[src/rtl/lock_uart_defs.sv]
// Shared UART definitions for the lock: receiver/transmitter state encodings
// and the default bit period for 9600 baud from the 12 MHz hwclk.
package lock_uart_defs;

    localparam int DEFAULT_CLKS_PER_BIT = 1250;

    typedef enum logic [2:0] {
        RX_IDLE      = 3'd0,
        RX_START     = 3'd1,
        RX_DATA      = 3'd2,
        RX_STOP      = 3'd3,
        RX_WAIT_HIGH = 3'd4
    } rx_state_e;

endpackage

[src/rtl/sync2.sv]
// Two-flop synchronizer for asynchronous inputs; resets to 1 so an idle-high
// line does not look like a falling edge coming out of reset.
module sync2 (
    input  logic clk_i,
    input  logic rst_n_i,
    input  logic d_i,
    output logic q_o
);

    logic meta_q;
    logic sync_q;

    always_ff @(posedge clk_i or negedge rst_n_i) begin
        if (!rst_n_i) begin
            meta_q <= 1'b1;
            sync_q <= 1'b1;
        end else begin
            meta_q <= d_i;
            sync_q <= meta_q;
        end
    end

    assign q_o = sync_q;

endmodule

[src/rtl/uart_rx_8n1.sv]
// 8N1 UART receiver with a one-entry holding register (valid/ready), plus
// one-cycle frame-error and overrun pulses.
module uart_rx_8n1
    import lock_uart_defs::*;
#(
    parameter int CLKS_PER_BIT = DEFAULT_CLKS_PER_BIT,
    parameter int HALF_BIT     = CLKS_PER_BIT / 2
) (
    input  logic       hwclk,
    input  logic       rst_n,
    input  logic       ftdi_rx,
    output logic [7:0] rx_data,
    output logic       rx_valid,
    input  logic       rx_ready,
    output logic       rx_busy,
    output logic       frame_err,
    output logic       overrun
);

    localparam int CNT_W = $clog2(CLKS_PER_BIT);
    localparam logic [CNT_W-1:0] CNT_HALF_LAST = CNT_W'(HALF_BIT - 1);
    localparam logic [CNT_W-1:0] CNT_BIT_LAST  = CNT_W'(CLKS_PER_BIT - 1);

    logic            rx_s;
    rx_state_e       state_q, state_d;
    logic [CNT_W-1:0] cnt_q, cnt_d;
    logic [2:0]      idx_q, idx_d;
    logic [7:0]      shift_q, shift_d;
    logic [7:0]      data_q, data_d;
    logic            valid_q, valid_d;
    logic            ferr_q, ferr_d;
    logic            ovr_q, ovr_d;
    logic            deliver;

    sync2 u_sync (
        .clk_i   (hwclk),
        .rst_n_i (rst_n),
        .d_i     (ftdi_rx),
        .q_o     (rx_s)
    );

    always_ff @(posedge hwclk or negedge rst_n) begin
        if (!rst_n) begin
            state_q <= RX_IDLE;
            cnt_q   <= '0;
            idx_q   <= '0;
            shift_q <= '0;
            data_q  <= '0;
            valid_q <= 1'b0;
            ferr_q  <= 1'b0;
            ovr_q   <= 1'b0;
        end else begin
            state_q <= state_d;
            cnt_q   <= cnt_d;
            idx_q   <= idx_d;
            shift_q <= shift_d;
            data_q  <= data_d;
            valid_q <= valid_d;
            ferr_q  <= ferr_d;
            ovr_q   <= ovr_d;
        end
    end

    // Frame sequencing: every sample point is the last count of its interval.
    always_comb begin
        state_d = state_q;
        cnt_d   = cnt_q;
        idx_d   = idx_q;
        shift_d = shift_q;
        deliver = 1'b0;
        ferr_d  = 1'b0;
        case (state_q)
            RX_IDLE: begin
                cnt_d = '0;
                if (!rx_s) begin
                    state_d = RX_START;
                end
            end
            RX_START: begin
                if (cnt_q == CNT_HALF_LAST) begin
                    cnt_d = '0;
                    idx_d = '0;
                    state_d = rx_s ? RX_IDLE : RX_DATA;
                end else begin
                    cnt_d = cnt_q + CNT_W'(1);
                end
            end
            RX_DATA: begin
                if (cnt_q == CNT_BIT_LAST) begin
                    shift_d[idx_q] = rx_s;
                    cnt_d = '0;
                    idx_d = idx_q + 3'd1;
                    if (idx_q == 3'd7) begin
                        state_d = RX_STOP;
                    end
                end else begin
                    cnt_d = cnt_q + CNT_W'(1);
                end
            end
            RX_STOP: begin
                if (cnt_q == CNT_BIT_LAST) begin
                    cnt_d = '0;
                    if (rx_s) begin
                        deliver = 1'b1;
                        state_d = RX_IDLE;
                    end else begin
                        ferr_d  = 1'b1;
                        state_d = RX_WAIT_HIGH;
                    end
                end else begin
                    cnt_d = cnt_q + CNT_W'(1);
                end
            end
            RX_WAIT_HIGH: begin
                cnt_d = '0;
                if (rx_s) begin
                    state_d = RX_IDLE;
                end
            end
            default: begin
                state_d = RX_IDLE;
                cnt_d   = '0;
            end
        endcase
    end

    // A byte consumed in the delivery cycle frees the slot for the new one.
    always_comb begin
        data_d  = data_q;
        valid_d = valid_q;
        ovr_d   = 1'b0;
        if (deliver) begin
            if (!valid_q || rx_ready) begin
                data_d  = shift_q;
                valid_d = 1'b1;
            end else begin
                ovr_d = 1'b1;
            end
        end else if (valid_q && rx_ready) begin
            valid_d = 1'b0;
        end
    end

    assign rx_data   = data_q;
    assign rx_valid  = valid_q;
    assign rx_busy   = (state_q != RX_IDLE);
    assign frame_err = ferr_q;
    assign overrun   = ovr_q;

endmodule

[config.mk]
export PLATFORM = ihp-sg13g2
export DESIGN_NAME = uart_rx_8n1
export DESIGN_NICKNAME = d
export VERILOG_FILES = /design/src/rtl/lock_uart_defs.sv /design/src/rtl/sync2.sv /design/src/rtl/uart_rx_8n1.sv
export SDC_FILE = /design/constraint.sdc
export NUM_CORES = 1
export LEC_CHECK = 0
export ABC_CLOCK_PERIOD_IN_PS = 2300
export BUFFER_PORTS_ARGS = -buffer_cell sg13g2_buf_2
export CAP_MARGIN = 30
export CORE_MARGIN = 24
export CORE_UTILIZATION = 30
export DETAILED_ROUTE_END_ITERATION = 16
export REMOVE_ABC_BUFFERS = 1
export SETUP_SLACK_MARGIN = 0.15
export SYNTH_ARGS = -nofsm -noshare
export SYNTH_HDL_FRONTEND = slang
export SYNTH_SLANG_ARGS = --single-unit
[constraint.sdc]
create_clock -name hwclk -period 2.3 [get_ports hwclk]
set_input_delay 0.23 -clock hwclk [delete_from_list [all_inputs] [get_ports hwclk]]
set_output_delay 0.23 -clock hwclk [all_outputs]
set_load 0.02 [all_outputs]
# ---- After elaboration in Yosys (flattened, before gate mapping)
# Cells that the tools add are included.
dict set report classes {
  mul 0
  mux 29
  shifts 0
  magnitude_cmp 2
  n_bitwise 0
  n_eq_ne 14
  div_mod_pow 0
  addsub 2
  n_reduce_logical 14
}
# op n
set op_table {}
lappend op_table {{3-bit two-way mux} 9}
lappend op_table {{11-bit two-way mux} 2}
lappend op_table {{11-bit one-hot mux with 2 select lines} 1}
lappend op_table {{3-bit one-hot mux with 5 select lines} 1}
lappend op_table {{1-bit two-way mux} 12}
lappend op_table {{11-bit by 1-bit adder with 11-bit output (second input constant)} 1}
lappend op_table {{11-bit by 10-bit equality test with 1-bit output (second input constant)} 1}
lappend op_table {{11-bit equality test (second input constant)} 1}
lappend op_table {{2-bit != test (second input constant)} 5}
lappend op_table {{8-bit bitwise mux} 1}
lappend op_table {{3-bit by 2-bit equality test with 1-bit output (second input constant)} 2}
lappend op_table {{3-bit equality test (second input constant)} 2}
lappend op_table {{3-bit one-hot mux with 2 select lines} 1}
lappend op_table {{2-bit AND reduction} 3}
lappend op_table {{6-bit AND reduction} 1}
lappend op_table {{3-bit by 4-bit less-than comparator with 1-bit output (second input constant)} 1}
lappend op_table {{2-bit by 1-bit != test with 1-bit output (second input constant)} 2}
lappend op_table {{2-bit nonzero test} 2}
lappend op_table {{3-bit by 1-bit adder with 3-bit output (second input constant)} 1}
lappend op_table {{1-bit demux with 3-bit select} 1}
lappend op_table {{3-bit by 1-bit equality test with 1-bit output (second input constant)} 1}
lappend op_table {{3-bit by 1-bit >= comparator with 1-bit output (second input constant)} 1}
lappend op_table {{3-bit logical NOT} 1}
lappend op_table {{3-bit AND reduction} 1}
lappend op_table {{other kinds (6)} 7}
dict set report totals {
  wordCells 71
  input_bits 4
  rom_bits 0
  out_inout_bits 12
  ramBits 0
  latchBits 0
  regBits 38
  n_memories 0
}

# ---- Longest topological paths before layout
# Gate-level depths: netlist of run 1.
dict set report logic_depth {
  ltp_word 5
  mapped_depth 7
  ltp_nobuf 5
}

# ---- Hierarchy
# Synthesis of run 1 repeated with hierarchy kept, for this count alone.
dict set report unflattened {
  cells_unflattened 156
  area_unflattened_um2 3146.2
}
# mod cells_each n_inst seq_area_each_um2 area_each_um2
set by_module_without_submodules {}
lappend by_module_without_submodules {uart_rx_8n1 152 1 1763.6 3033.7}
lappend by_module_without_submodules {sync2 4 1 98.0 112.5}

# ---- Worst setup path after synthesis of run 1
# No wires, ideal clock.
dict set report synth_timing {
  path_type {reg-to-reg}
  start {register cnt_q[2]}
  end {register data_q[0], in the netlist rx_data[0]}
  setup_time_ns 0.119
  period_less_slack_ns 1.166
  setup_slack_ns 1.134
  stages_incl_launch_ff 8
  t_required_ns 2.181
  arrival_time_ns 1.048
  n_path_buf 2
  cell_sequence {dfrbpq_1 > nor4_2 > and3_1 > buf_8 > nand4_1 > nand2b_1 > buf_4 > mux2_1}
}
dict set report synth_between {
  elab_chain_len 4
}
# item line_no
set synth_rtl {}
lappend synth_rtl {{start, declared} uart_rx_8n1.sv:26} ;# logic [CNT_W-1:0] cnt_q, cnt_d;
lappend synth_rtl {{start signal, assigned} uart_rx_8n1.sv:54} ;# cnt_q <= cnt_d;
lappend synth_rtl {{11-bit equality test} uart_rx_8n1.sv:101} ;# if (cnt_q == CNT_BIT_LAST) begin
lappend synth_rtl {{1-bit two-way mux} uart_rx_8n1.sv:101}
lappend synth_rtl {{1-bit two-way mux} uart_rx_8n1.sv:72} ;# case (state_q)
lappend synth_rtl {{2-bit AND reduction (no line)} -}
lappend synth_rtl {{end signal, assigned} uart_rx_8n1.sv:57} ;# data_q <= data_d;
lappend synth_rtl {{end, declared} uart_rx_8n1.sv:29} ;# logic [7:0] data_q, data_d;
# No other way between the ends.
# A chain may end at the register's enable or synchronous reset.

# ---- Final worst setup path of run 1
# Ends and elaborated chain as after synthesis.

==> impl_metrics.env, run 1 <==
export IMPL_outcome="complete, no violations"
export IMPL_grt_pass1_vias=1195
export IMPL_htreeDepth=3
export IMPL_fin_cells=194
export IMPL_hold_worst_slack_ps=116
export IMPL_required_ps=2410
export IMPL_arrival_ps=1530
export IMPL_r2r_end="rx_data[0]"
export IMPL_reg2reg_depth=5
export IMPL_core_area_sq_um=10200
export IMPL_startpoint_type="register"
export IMPL_ys_seq_area_share_pct=57.0
export IMPL_worstPathCellList="nor4_2, and3_1, nand4_1, nand2b_1, mux2_1"
export IMPL_dr_pass1_iters=4
export IMPL_clk_path_buf_depth=2
export IMPL_antenna_left=0
export IMPL_final_nets=198
export IMPL_p_int_mw=1.17
export IMPL_grt_pass1_wl_mm=7.42
export IMPL_die_y_microns=152
export IMPL_power_leakage_nw=431
export IMPL_crit_path_end_kind="register"
export IMPL_p_sw_uw=244
export IMPL_portBuffers=15
export IMPL_antenna_found_initial=0
export IMPL_yosys_register_bits=38
export IMPL_reg2reg_from="cnt_q[2]"
export IMPL_tightestPinTransition_ps=272
export IMPL_irDropWorstVdd_uv=3500
export IMPL_cts_tree="built"
export IMPL_area_growth_pct=8.23
export IMPL_slew_headroom_pct=89.2
export IMPL_drc=0
export IMPL_start_util_pct=31.9
export IMPL_slew_viol_final=0
export IMPL_max_cap_violations=0
export IMPL_setup_viol=0
export IMPL_vias_per_cell=6.10
export IMPL_seqPwrFrac_pct=72.3
export IMPL_grt_use_total_pct=2.92
export IMPL_yosys_warnings=1
export IMPL_finalWeightedCongestion=0.502
export IMPL_cts_root_buf="buf_4"
export IMPL_p_per_area_nw_per_um2=399
export IMPL_synthCells=166
export IMPL_fin_crit_sh_pct=61.8
export IMPL_die_area_sq_um=23200
export IMPL_clkLatencyLatePin_ps=220
export IMPL_num_rows=26
export IMPL_rsz0062_at_grt="false"
export IMPL_drv_fanout=0
export IMPL_cts_buffers=9
export IMPL_cp_max_fo=8
export IMPL_hold_violations=0
export IMPL_drt_iter0_drc=39
export IMPL_routed_wl_mm=4.66
export IMPL_drive_above_1_share_pct=14.4
export IMPL_synth_ff_type="dfrbpq_1"
export IMPL_syn_area_sq_um=3260
export IMPL_syn_area_per_cell_sq_um=19.7
export IMPL_place_hpwl_mm=3.60
export IMPL_path_class="register to register"
export IMPL_cpPeakStageDelay_ps=300
export IMPL_sw_frac_of_total_pct=17.3
export IMPL_post_cts_repair_setup_buffers=0
export IMPL_io_pins=16
export IMPL_overflow=0
export IMPL_slowest_stage="nand2b_1"
export IMPL_fmax_mhz=703
export IMPL_num_vias=1183
export IMPL_clkPwrFrac_pct=20.6
export IMPL_timing_final_crit_period_ps=1420
export IMPL_cts_resized=0
export IMPL_hold_path_class="input pin to register"
export IMPL_yosysUniqueCellTypes=27
export IMPL_die_w_microns=152
export IMPL_clock_sinks=38
export IMPL_post_drt_wl_per_cell_microns=24.0
export IMPL_reg2reg_slack_ps=880
export IMPL_n_antenna_cell=0
export IMPL_grt_max_degree=9
export IMPL_critPathCapture="rx_data[0]"
export IMPL_finalSetupTns_ps=0
export IMPL_cp_startpoint="cnt_q[2]"
export IMPL_numPlacedInstances=183
export IMPL_skew_ps=6.18
export IMPL_hold_buffers=0
export IMPL_combinationalPowerShare_pct=7.1
export IMPL_tap_cells=0
export IMPL_clk_pin_slew_worst_paths_ps=40
==> logic make-up (layout without fill, tap and decap cells) <==
group	count (synthesis)	in the layout	share of synthesized area [%]
buffers and inverters	9	37	2.45
and+or+nand+nor	78	78	22.1
DFF	38	38	57.0
AOI/OAI and AO/OA	13	13	4.06
muxes	17	17	9.45
xor gates and xnor gates	11	11	4.89
==> critical path: cells and delay by family (launching register included) <==
kind             cells  cell delay (ps)
flip-flops           1              220
AND/OR/NAND/NOR      4              890
multiplexers         1              190
==> placed cells by master, fill, tap and decap left out, types with 4 or more instances in the layout <==
cell type / count
a21oi_1: 4
buf_4: 9
nor2_1: 24
nand3_1: 4
nand2_1: 11
xor2_1: 6
xnor2_1: 5
o21ai_1: 4
inv_1: 7
nor2b_1: 6
nand4_1: 6
nand2b_1: 10
mux2_1: 17
and3_1: 4
buf_1: 6
dfrbpq_1: 38
buf_2: 15
==> how the worst min path moves through the flow <==
| stage | slack, ps | depth (start not counted) | from | endpoint |
|---|---|---|---|---|
| 6_report | 120 | 2 | ftdi_rx | u_sync.meta_q |
| 5_1_grt | 90 | 2 | ftdi_rx | u_sync.meta_q |
| 4_1_cts | 110 | 2 | ftdi_rx | u_sync.meta_q |
| 3_5_place_dp | 190 | 0 | u_sync.meta_q | u_sync.q_o |
| 3_3_place_gp | 180 | 0 | u_sync.meta_q | u_sync.q_o |
| 2_1_floorplan | 180 | 0 | u_sync.meta_q | u_sync.q_o |
==> flip-flops by register name (all words and copies together) (netlist names) <==
signal	cells
u_sync.meta_q	1
rx_valid	1
shift_q	8
rx_data	8
cnt_q	11
state_q	3
idx_q	3
u_sync.q_o	1
overrun	1
frame_err	1
==> layout make-up <==
type / count / area, sq um
flip-flops and latches: 38 / 1860
clock buffers: 9 / 131
fillers: 666 / 6700
repair buffers: 21 / 180
clock inverters: 2 / 10.9
multi-input cells: 119 / 1320
inverters: 5 / 27.2
==> per-stage QoR <==
stage	cell area [sq um]	power (mW)	setup WS (ps)	utilization [%]
finish	3530	1.41	878	34.5
global route	3530	1.47	747	34.5
floorplan	3210	1.10	1030	-
global placement	3390	1.13	912	33.1
CTS	3530	1.42	867	34.5
detailed placement	3390	1.13	877	33.1
==> cell usage after synthesis (all sizes together) (5+ instances only) <==
library cell   n  area share, %
nand4          6            2.0
nand2         11            2.4
mux2          17            9.4
nand2b        10            2.8
inv            5           0.83
xor2           6            2.7
dfrbpq        38             57
nor2b          6            1.7
nor2          24            5.3
and3           5            1.9
xnor2          5            2.2
==> routing by layer <==
metal	GRT usage, %	wire length [microns]
Metal2	6.96	2440
Metal3	4.94	2180
Metal4	0	30
Metal5	0	0
==> power by group through the flow <==
stage / Clock [mW] / Combinational [mW] / Sequential (mW)
after detailed placement: 0 / 0.103 / 1.03
after global placement: 0 / 0.0995 / 1.03
after CTS: 0.302 / 0.102 / 1.02
final: 0.290 / 0.101 / 1.02
after global routing: 0.329 / 0.115 / 1.02
after floorplan: 0 / 0.0784 / 1.02
Power figures use the tool's default switching activity.
==> run 2: changes to the inputs <==
Settings changed: ABC_AREA set to 1, ABC_CLOCK_PERIOD_IN_PS 2300 to 1450.
Clock period 2.3 ns to 1.45 ns, I/O delays scaled along.
==> impl_metrics.env, run 2 <==
export IMPL_outcome="complete, no violations"
export IMPL_yosysMostFrequentCell="nand2_1"
export IMPL_die_y_microns=154
export IMPL_die_area_sq_um=23600
export IMPL_largest_reg_flops=11
export IMPL_crit_path_end_kind="register"
export IMPL_final_nets=262
export IMPL_area_growth_pct=9.84
export IMPL_antenna_left=0
export IMPL_finalSetupTns_ps=0
export IMPL_synth_top_area_cell="dfrbpq_1"
export IMPL_timing_final_crit_period_ps=1150
export IMPL_synth_top_cells_by_area="dfrbpq_1 (55%), nand2_1 (10%), inv_1 (5.5%), nor2_1 (5.4%), o21ai_1 (4.3%)"
export IMPL_overflow=0
export IMPL_cts_buffers=9
export IMPL_reg2reg_slack_ps=300
export IMPL_start_util_pct=31.1
export IMPL_yosysUniqueCellTypes=20
export IMPL_drive_above_1_share_pct=16.7
export IMPL_slew_viol_final=0
export IMPL_syn_area_sq_um=3350
export IMPL_min_to="u_sync.meta_q"
export IMPL_power_leakage_nw=453
export IMPL_grt_pass1_wl_mm=8.30
export IMPL_antenna_found_initial=0
export IMPL_grt_max_degree=9
export IMPL_synthTopCellsByCount="nand2_1 (48), dfrbpq_1 (38), inv_1 (34), nor2_1 (25), o21ai_1 (16)"
export IMPL_place_hpwl_mm=3.80
export IMPL_holdPathStages=2
export IMPL_tap_cells=0
export IMPL_num_rows=27
export IMPL_io_pins=16
export IMPL_reg2reg_from="cnt_q[8]"
export IMPL_yosys_register_bits=38
export IMPL_syn_area_per_cell_sq_um=15.2
export IMPL_mostFrequentLayoutCells="nand2_1 (48), dfrbpq_1 (38), inv_1 (36)"
export IMPL_drc=0
export IMPL_cp_max_fo=6
export IMPL_fin_crit_sh_pct=79.0
export IMPL_setup_viol=0
export IMPL_cts_root_buf="buf_4"
export IMPL_slew_headroom_pct=90.7
export IMPL_drv_fanout=0
export IMPL_grt_use_total_pct=3.08
export IMPL_clock_sinks=38
export IMPL_p_per_area_nw_per_um2=675
export IMPL_holdCritStartpoint="ftdi_rx"
export IMPL_tightestPinTransition_ps=233
export IMPL_routed_wl_mm=4.84
export IMPL_htreeDepth=3
export IMPL_hold_violations=0
export IMPL_top_register="cnt_q"
export IMPL_r2r_end="shift_q[5]"
export IMPL_ys_seq_area_share_pct=55.5
export IMPL_die_w_microns=154
export IMPL_n_antenna_cell=0
export IMPL_synthCells=221
export IMPL_irDropWorstVdd_uv=12400
export IMPL_core_area_sq_um=10800
export IMPL_required_ps=1560
export IMPL_post_drt_wl_per_cell_microns=18.8
export IMPL_hold_path_class="input pin to register"
export IMPL_synth_ff_type="dfrbpq_1"
export IMPL_reg2reg_depth=9
export IMPL_layout_cells_most_common="nand2_1"
export IMPL_cts_tree="built"
export IMPL_portBuffers=15
export IMPL_clkLatencyLatePin_ps=230
export IMPL_hold_buffers=0
export IMPL_grt_pass1_vias=1499
export IMPL_hold_worst_slack_ps=28.5
export IMPL_skew_ps=8.99
export IMPL_vias_per_cell=5.73
export IMPL_clk_path_buf_depth=2
export IMPL_yosys_warnings=1
export IMPL_fmax_mhz=873
export IMPL_max_cap_violations=0
export IMPL_num_vias=1479
export IMPL_rsz0062_at_grt="false"
export IMPL_finalWeightedCongestion=0.485
export IMPL_arrival_ps=1260
export IMPL_startpoint_type="register"
export IMPL_synth_top_area_share_pct=55.5
export IMPL_path_class="register to register"
export IMPL_dr_pass1_iters=4
export IMPL_drt_iter0_drc=94
export IMPL_cp_startpoint="cnt_q[8]"
export IMPL_clk_pin_slew_worst_paths_ps=50
## run 2: cell count changes after synthesis, sizes merged, moves of 7 or more
| cell | previous run | this run |
|---|---|---|
| inv | 5 | 38 |
| o21ai | 4 | 16 |
| nand2b | 10 | 3 |
| nand3 | 4 | 11 |
| nor3 | 2 | 18 |
| mux2 | 17 | 0 |
| nand2 | 11 | 53 |
## run 2: how the worst max path moves through the flow
| stage | to | slack [ps] | depth (start not counted) |
|---|---|---|---|
| after floorplan | rx_data[0] | 440 | 7 |
| after global placement | rx_data[1] | 330 | 8 |
| after detailed placement | rx_data[1] | 300 | 8 |
| after CTS | rx_data[1] | 280 | 8 |
| after global routing | shift_q[1] | 150 | 9 |
| final | shift_q[5] | 300 | 9 |
## run 2: logic make-up after synthesis
group                  count (synthesis)  synth area share [%]
AND/OR/NAND/NOR                      121                  30.3
flip-flops                            38                  55.5
buffers and inverters                 40                  7.79
XOR/XNOR                               2                 0.865
AO/OA/AOI/OAI                         20                  5.52
## run 2: area by class of cell
type	count	area [sq um]
Timing Repair Buffer	28	236
Sequential cell	38	1860
Clock buffer	9	131
Multi-Input combinational cell	143	1230
Clock inverter	2	10.9
Inverter	38	214
Fill cell	718	7090
## run 2: worst max-delay path: stages (launching register included)
cell and delay (ps):
dfrbpq_1 210, inv_1 70, nand4_1 140, nor3_2 140, buf_2 110, nand2_1 80, nor2_2 130, nand2_1 70
nand2_1 40, nand2_1 40
## run 2: stage by stage
step	setup WS [ps]	cell area [sq um]	total power, mW	util [%]	instances
2_1_floorplan	437	3310	1.92	-	219
3_3_place_gp	327	3520	2.04	32.7	244
3_5_place_dp	303	3520	2.05	32.7	244
4_1_cts	280	3660	2.50	34.0	255
5_1_grt	153	3690	2.62	34.2	258
6_report	305	3690	2.49	34.2	258
## run 2: what timing repair did
| item | 4_1_cts | 5_1_grt |
|---|---|---|
| setup buffers | 0 | 3 |
| resized for setup | 0 | 0 |
| setup endpoints to repair | 0 | 5 |
## run 2: report_power, final
| group | switching [mW] | internal (mW) |
|---|---|---|
| Combinational | 0.297 | 0.139 |
| Sequential | 0.0560 | 1.54 |
| Clock | 0.225 | 0.231 |
## run 2: routing by layer
| metal | track usage, % | wire (microns) | up-vias |
|---|---|---|---|
| Metal1 | - | - | 804 |
| Metal2 | 7.55 | 2410 | 652 |
| Metal3 | 5.06 | 2320 | 23 |
| Metal4 | 0 | 109 | 0 |
| Metal5 | 0 | 0 | - |
==> run 3: changes to the inputs <==
Settings changed: ABC_CLOCK_PERIOD_IN_PS 1450 to 1050.
Clock period 1.45 ns to 1.05 ns, I/O delays scaled along.
==> impl_metrics.env, run 3 (synthesis results as in run 2) <==
export IMPL_timing_final_crit_period_ps=1110
export IMPL_mostFrequentLayoutCells="buf_1 (40), inv_1 (29), nand2_1 (29)"
export IMPL_start_util_pct=31.1
export IMPL_grt_pass1_wl_mm=8.95
export IMPL_crit_path_end_kind="register"
export IMPL_p_per_area_nw_per_um2=886
export IMPL_dpl_worst_slack_ps=-51.4
export IMPL_tightestPinTransition_ps=237
export IMPL_drc=0
export IMPL_portBuffers=15
export IMPL_antenna_found_initial=0
export IMPL_num_vias=1612
export IMPL_place_hpwl_mm=4.20
export IMPL_irDropWorstVdd_uv=11100
export IMPL_layout_cells_most_common="buf_1"
export IMPL_htreeDepth=3
export IMPL_power_leakage_nw=425
export IMPL_core_area_sq_um=10800
export IMPL_drv_fanout=0
export IMPL_total_power_mw=3.75
export IMPL_finalSetupTns_ps=-744
export IMPL_slew_headroom_pct=90.5
export IMPL_vias_per_cell=5.37
export IMPL_rsz0062_at_grt="true"
export IMPL_setup_viol=24
export IMPL_grt_busiest_layer="Metal2"
export IMPL_cp_max_fo=8
export IMPL_grt_metal4_usage_pct=0.0192
export IMPL_n_antenna_cell=0
export IMPL_slew_viol_final=0
export IMPL_dr_pass1_iters=4
export IMPL_top_register="cnt_q"
export IMPL_startpoint_type="register"
export IMPL_setup_ws_ps=-56.6
export IMPL_die_y_microns=154
export IMPL_fmax_mhz=904
export IMPL_antenna_left=0
export IMPL_clock_sinks=38
export IMPL_largest_reg_flops=11
export IMPL_use_metal2_pct=8.55
export IMPL_final_nets=304
export IMPL_clk_path_buf_depth=2
export IMPL_fin_area_sq_um=4230
export IMPL_grtUsagemetal3_pct=5.38
export IMPL_num_rows=27
export IMPL_grt_pass1_vias=1568
export IMPL_fin_crit_sh_pct=105
export IMPL_routed_wl_mm=5.73
export IMPL_tap_cells=0
export IMPL_hold_path_class="input pin to asynchronous set/reset pin"
export IMPL_cts_root_buf="buf_4"
export IMPL_cts_tree="built"
export IMPL_clk_pin_slew_worst_paths_ps=40
export IMPL_reg2reg_depth=7
export IMPL_skew_ps=6.03
export IMPL_clkLatencyLatePin_ps=220
export IMPL_drive_above_1_share_pct=33.3
export IMPL_area_growth_pct=26.1
export IMPL_required_ps=1150
export IMPL_arrival_ps=1200
export IMPL_die_w_microns=154
export IMPL_failed_checks="setup timing"
export IMPL_path_class="register to register"
export IMPL_drt_iter0_drc=96
export IMPL_finalWeightedCongestion=0.480
export IMPL_max_cap_violations=0
export IMPL_outcome="finished, violations left"
export IMPL_cts_buffers=9
export IMPL_overflow=0
export IMPL_grt_max_degree=9
export IMPL_post_drt_wl_per_cell_microns=19.1
export IMPL_hold_violations=0
export IMPL_die_area_sq_um=23600
export IMPL_grt_use_total_pct=3.40
export IMPL_io_pins=16
export IMPL_placed_area_sq_um=3740
-- run 3: per-stage QoR --
step                instances  utilization [%]  hold slack [ps]
floorplan                 219                -              156
global placement          272             34.7              185
detailed placement        272             34.7              188
CTS                       291             37.7             81.9
global route              300             39.2             72.4
finish                    300             39.2              103
-- run 3: critical path: stages (launching register included) --
cell	delay (ps)
dfrbpq_2	210
nand4_1	160
nor3_2	150
nand2_2	90
nor2_2	150
buf_8	130
nand2_2	40
o21ai_1	40
-- run 3: final cells by class --
class	instances	area (sq um)
Fill cell	697	6550
Clock buffer	9	131
Multi-Input combinational cell	143	1360
Clock inverter	2	10.9
Timing Repair Buffer	70	613
Sequential cell	38	1880
Inverter	38	230
-- run 3: layer usage --
metal	up-vias	share of wire [%]	wire (microns)
Metal5	-	0.52	30
Metal4	2	2.7	156
Metal3	24	44	2540
Metal2	700	52	3010
Metal1	886	-	-
-- run 3: final timing paths --
check	end	from	slack, ps
worst max-delay path	rx_data[4]	cnt_q[5]	-60
worst min-delay path	overrun	rst_n	100
worst max register to register	rx_data[4]	cnt_q[5]	-60
worst min register to register	u_sync.q_o	u_sync.meta_q	200
max in group asynchronous	cnt_q[1]	rst_n	640
min in group hwclk	overrun	rx_ready	100
-- run 3: timing repair --
| item | in CTS | in global routing |
|---|---|---|
| cloned | 0 | 0 |
| resized for setup | 29 | 26 |
| hold buffers | 1 | 0 |
| setup endpoints to repair | 34 | 36 |
| hold endpoints to repair | 1 | 0 |
| pin swaps | 7 | 15 |
| setup buffers | 7 | 9 |
-- run 3: power by group --
part / internal, mW / total, mW / switching (mW)
Clock: 0.319 / 0.640 / 0.321
Combinational: 0.351 / 0.891 / 0.540
Sequential: 2.14 / 2.22 / 0.0727
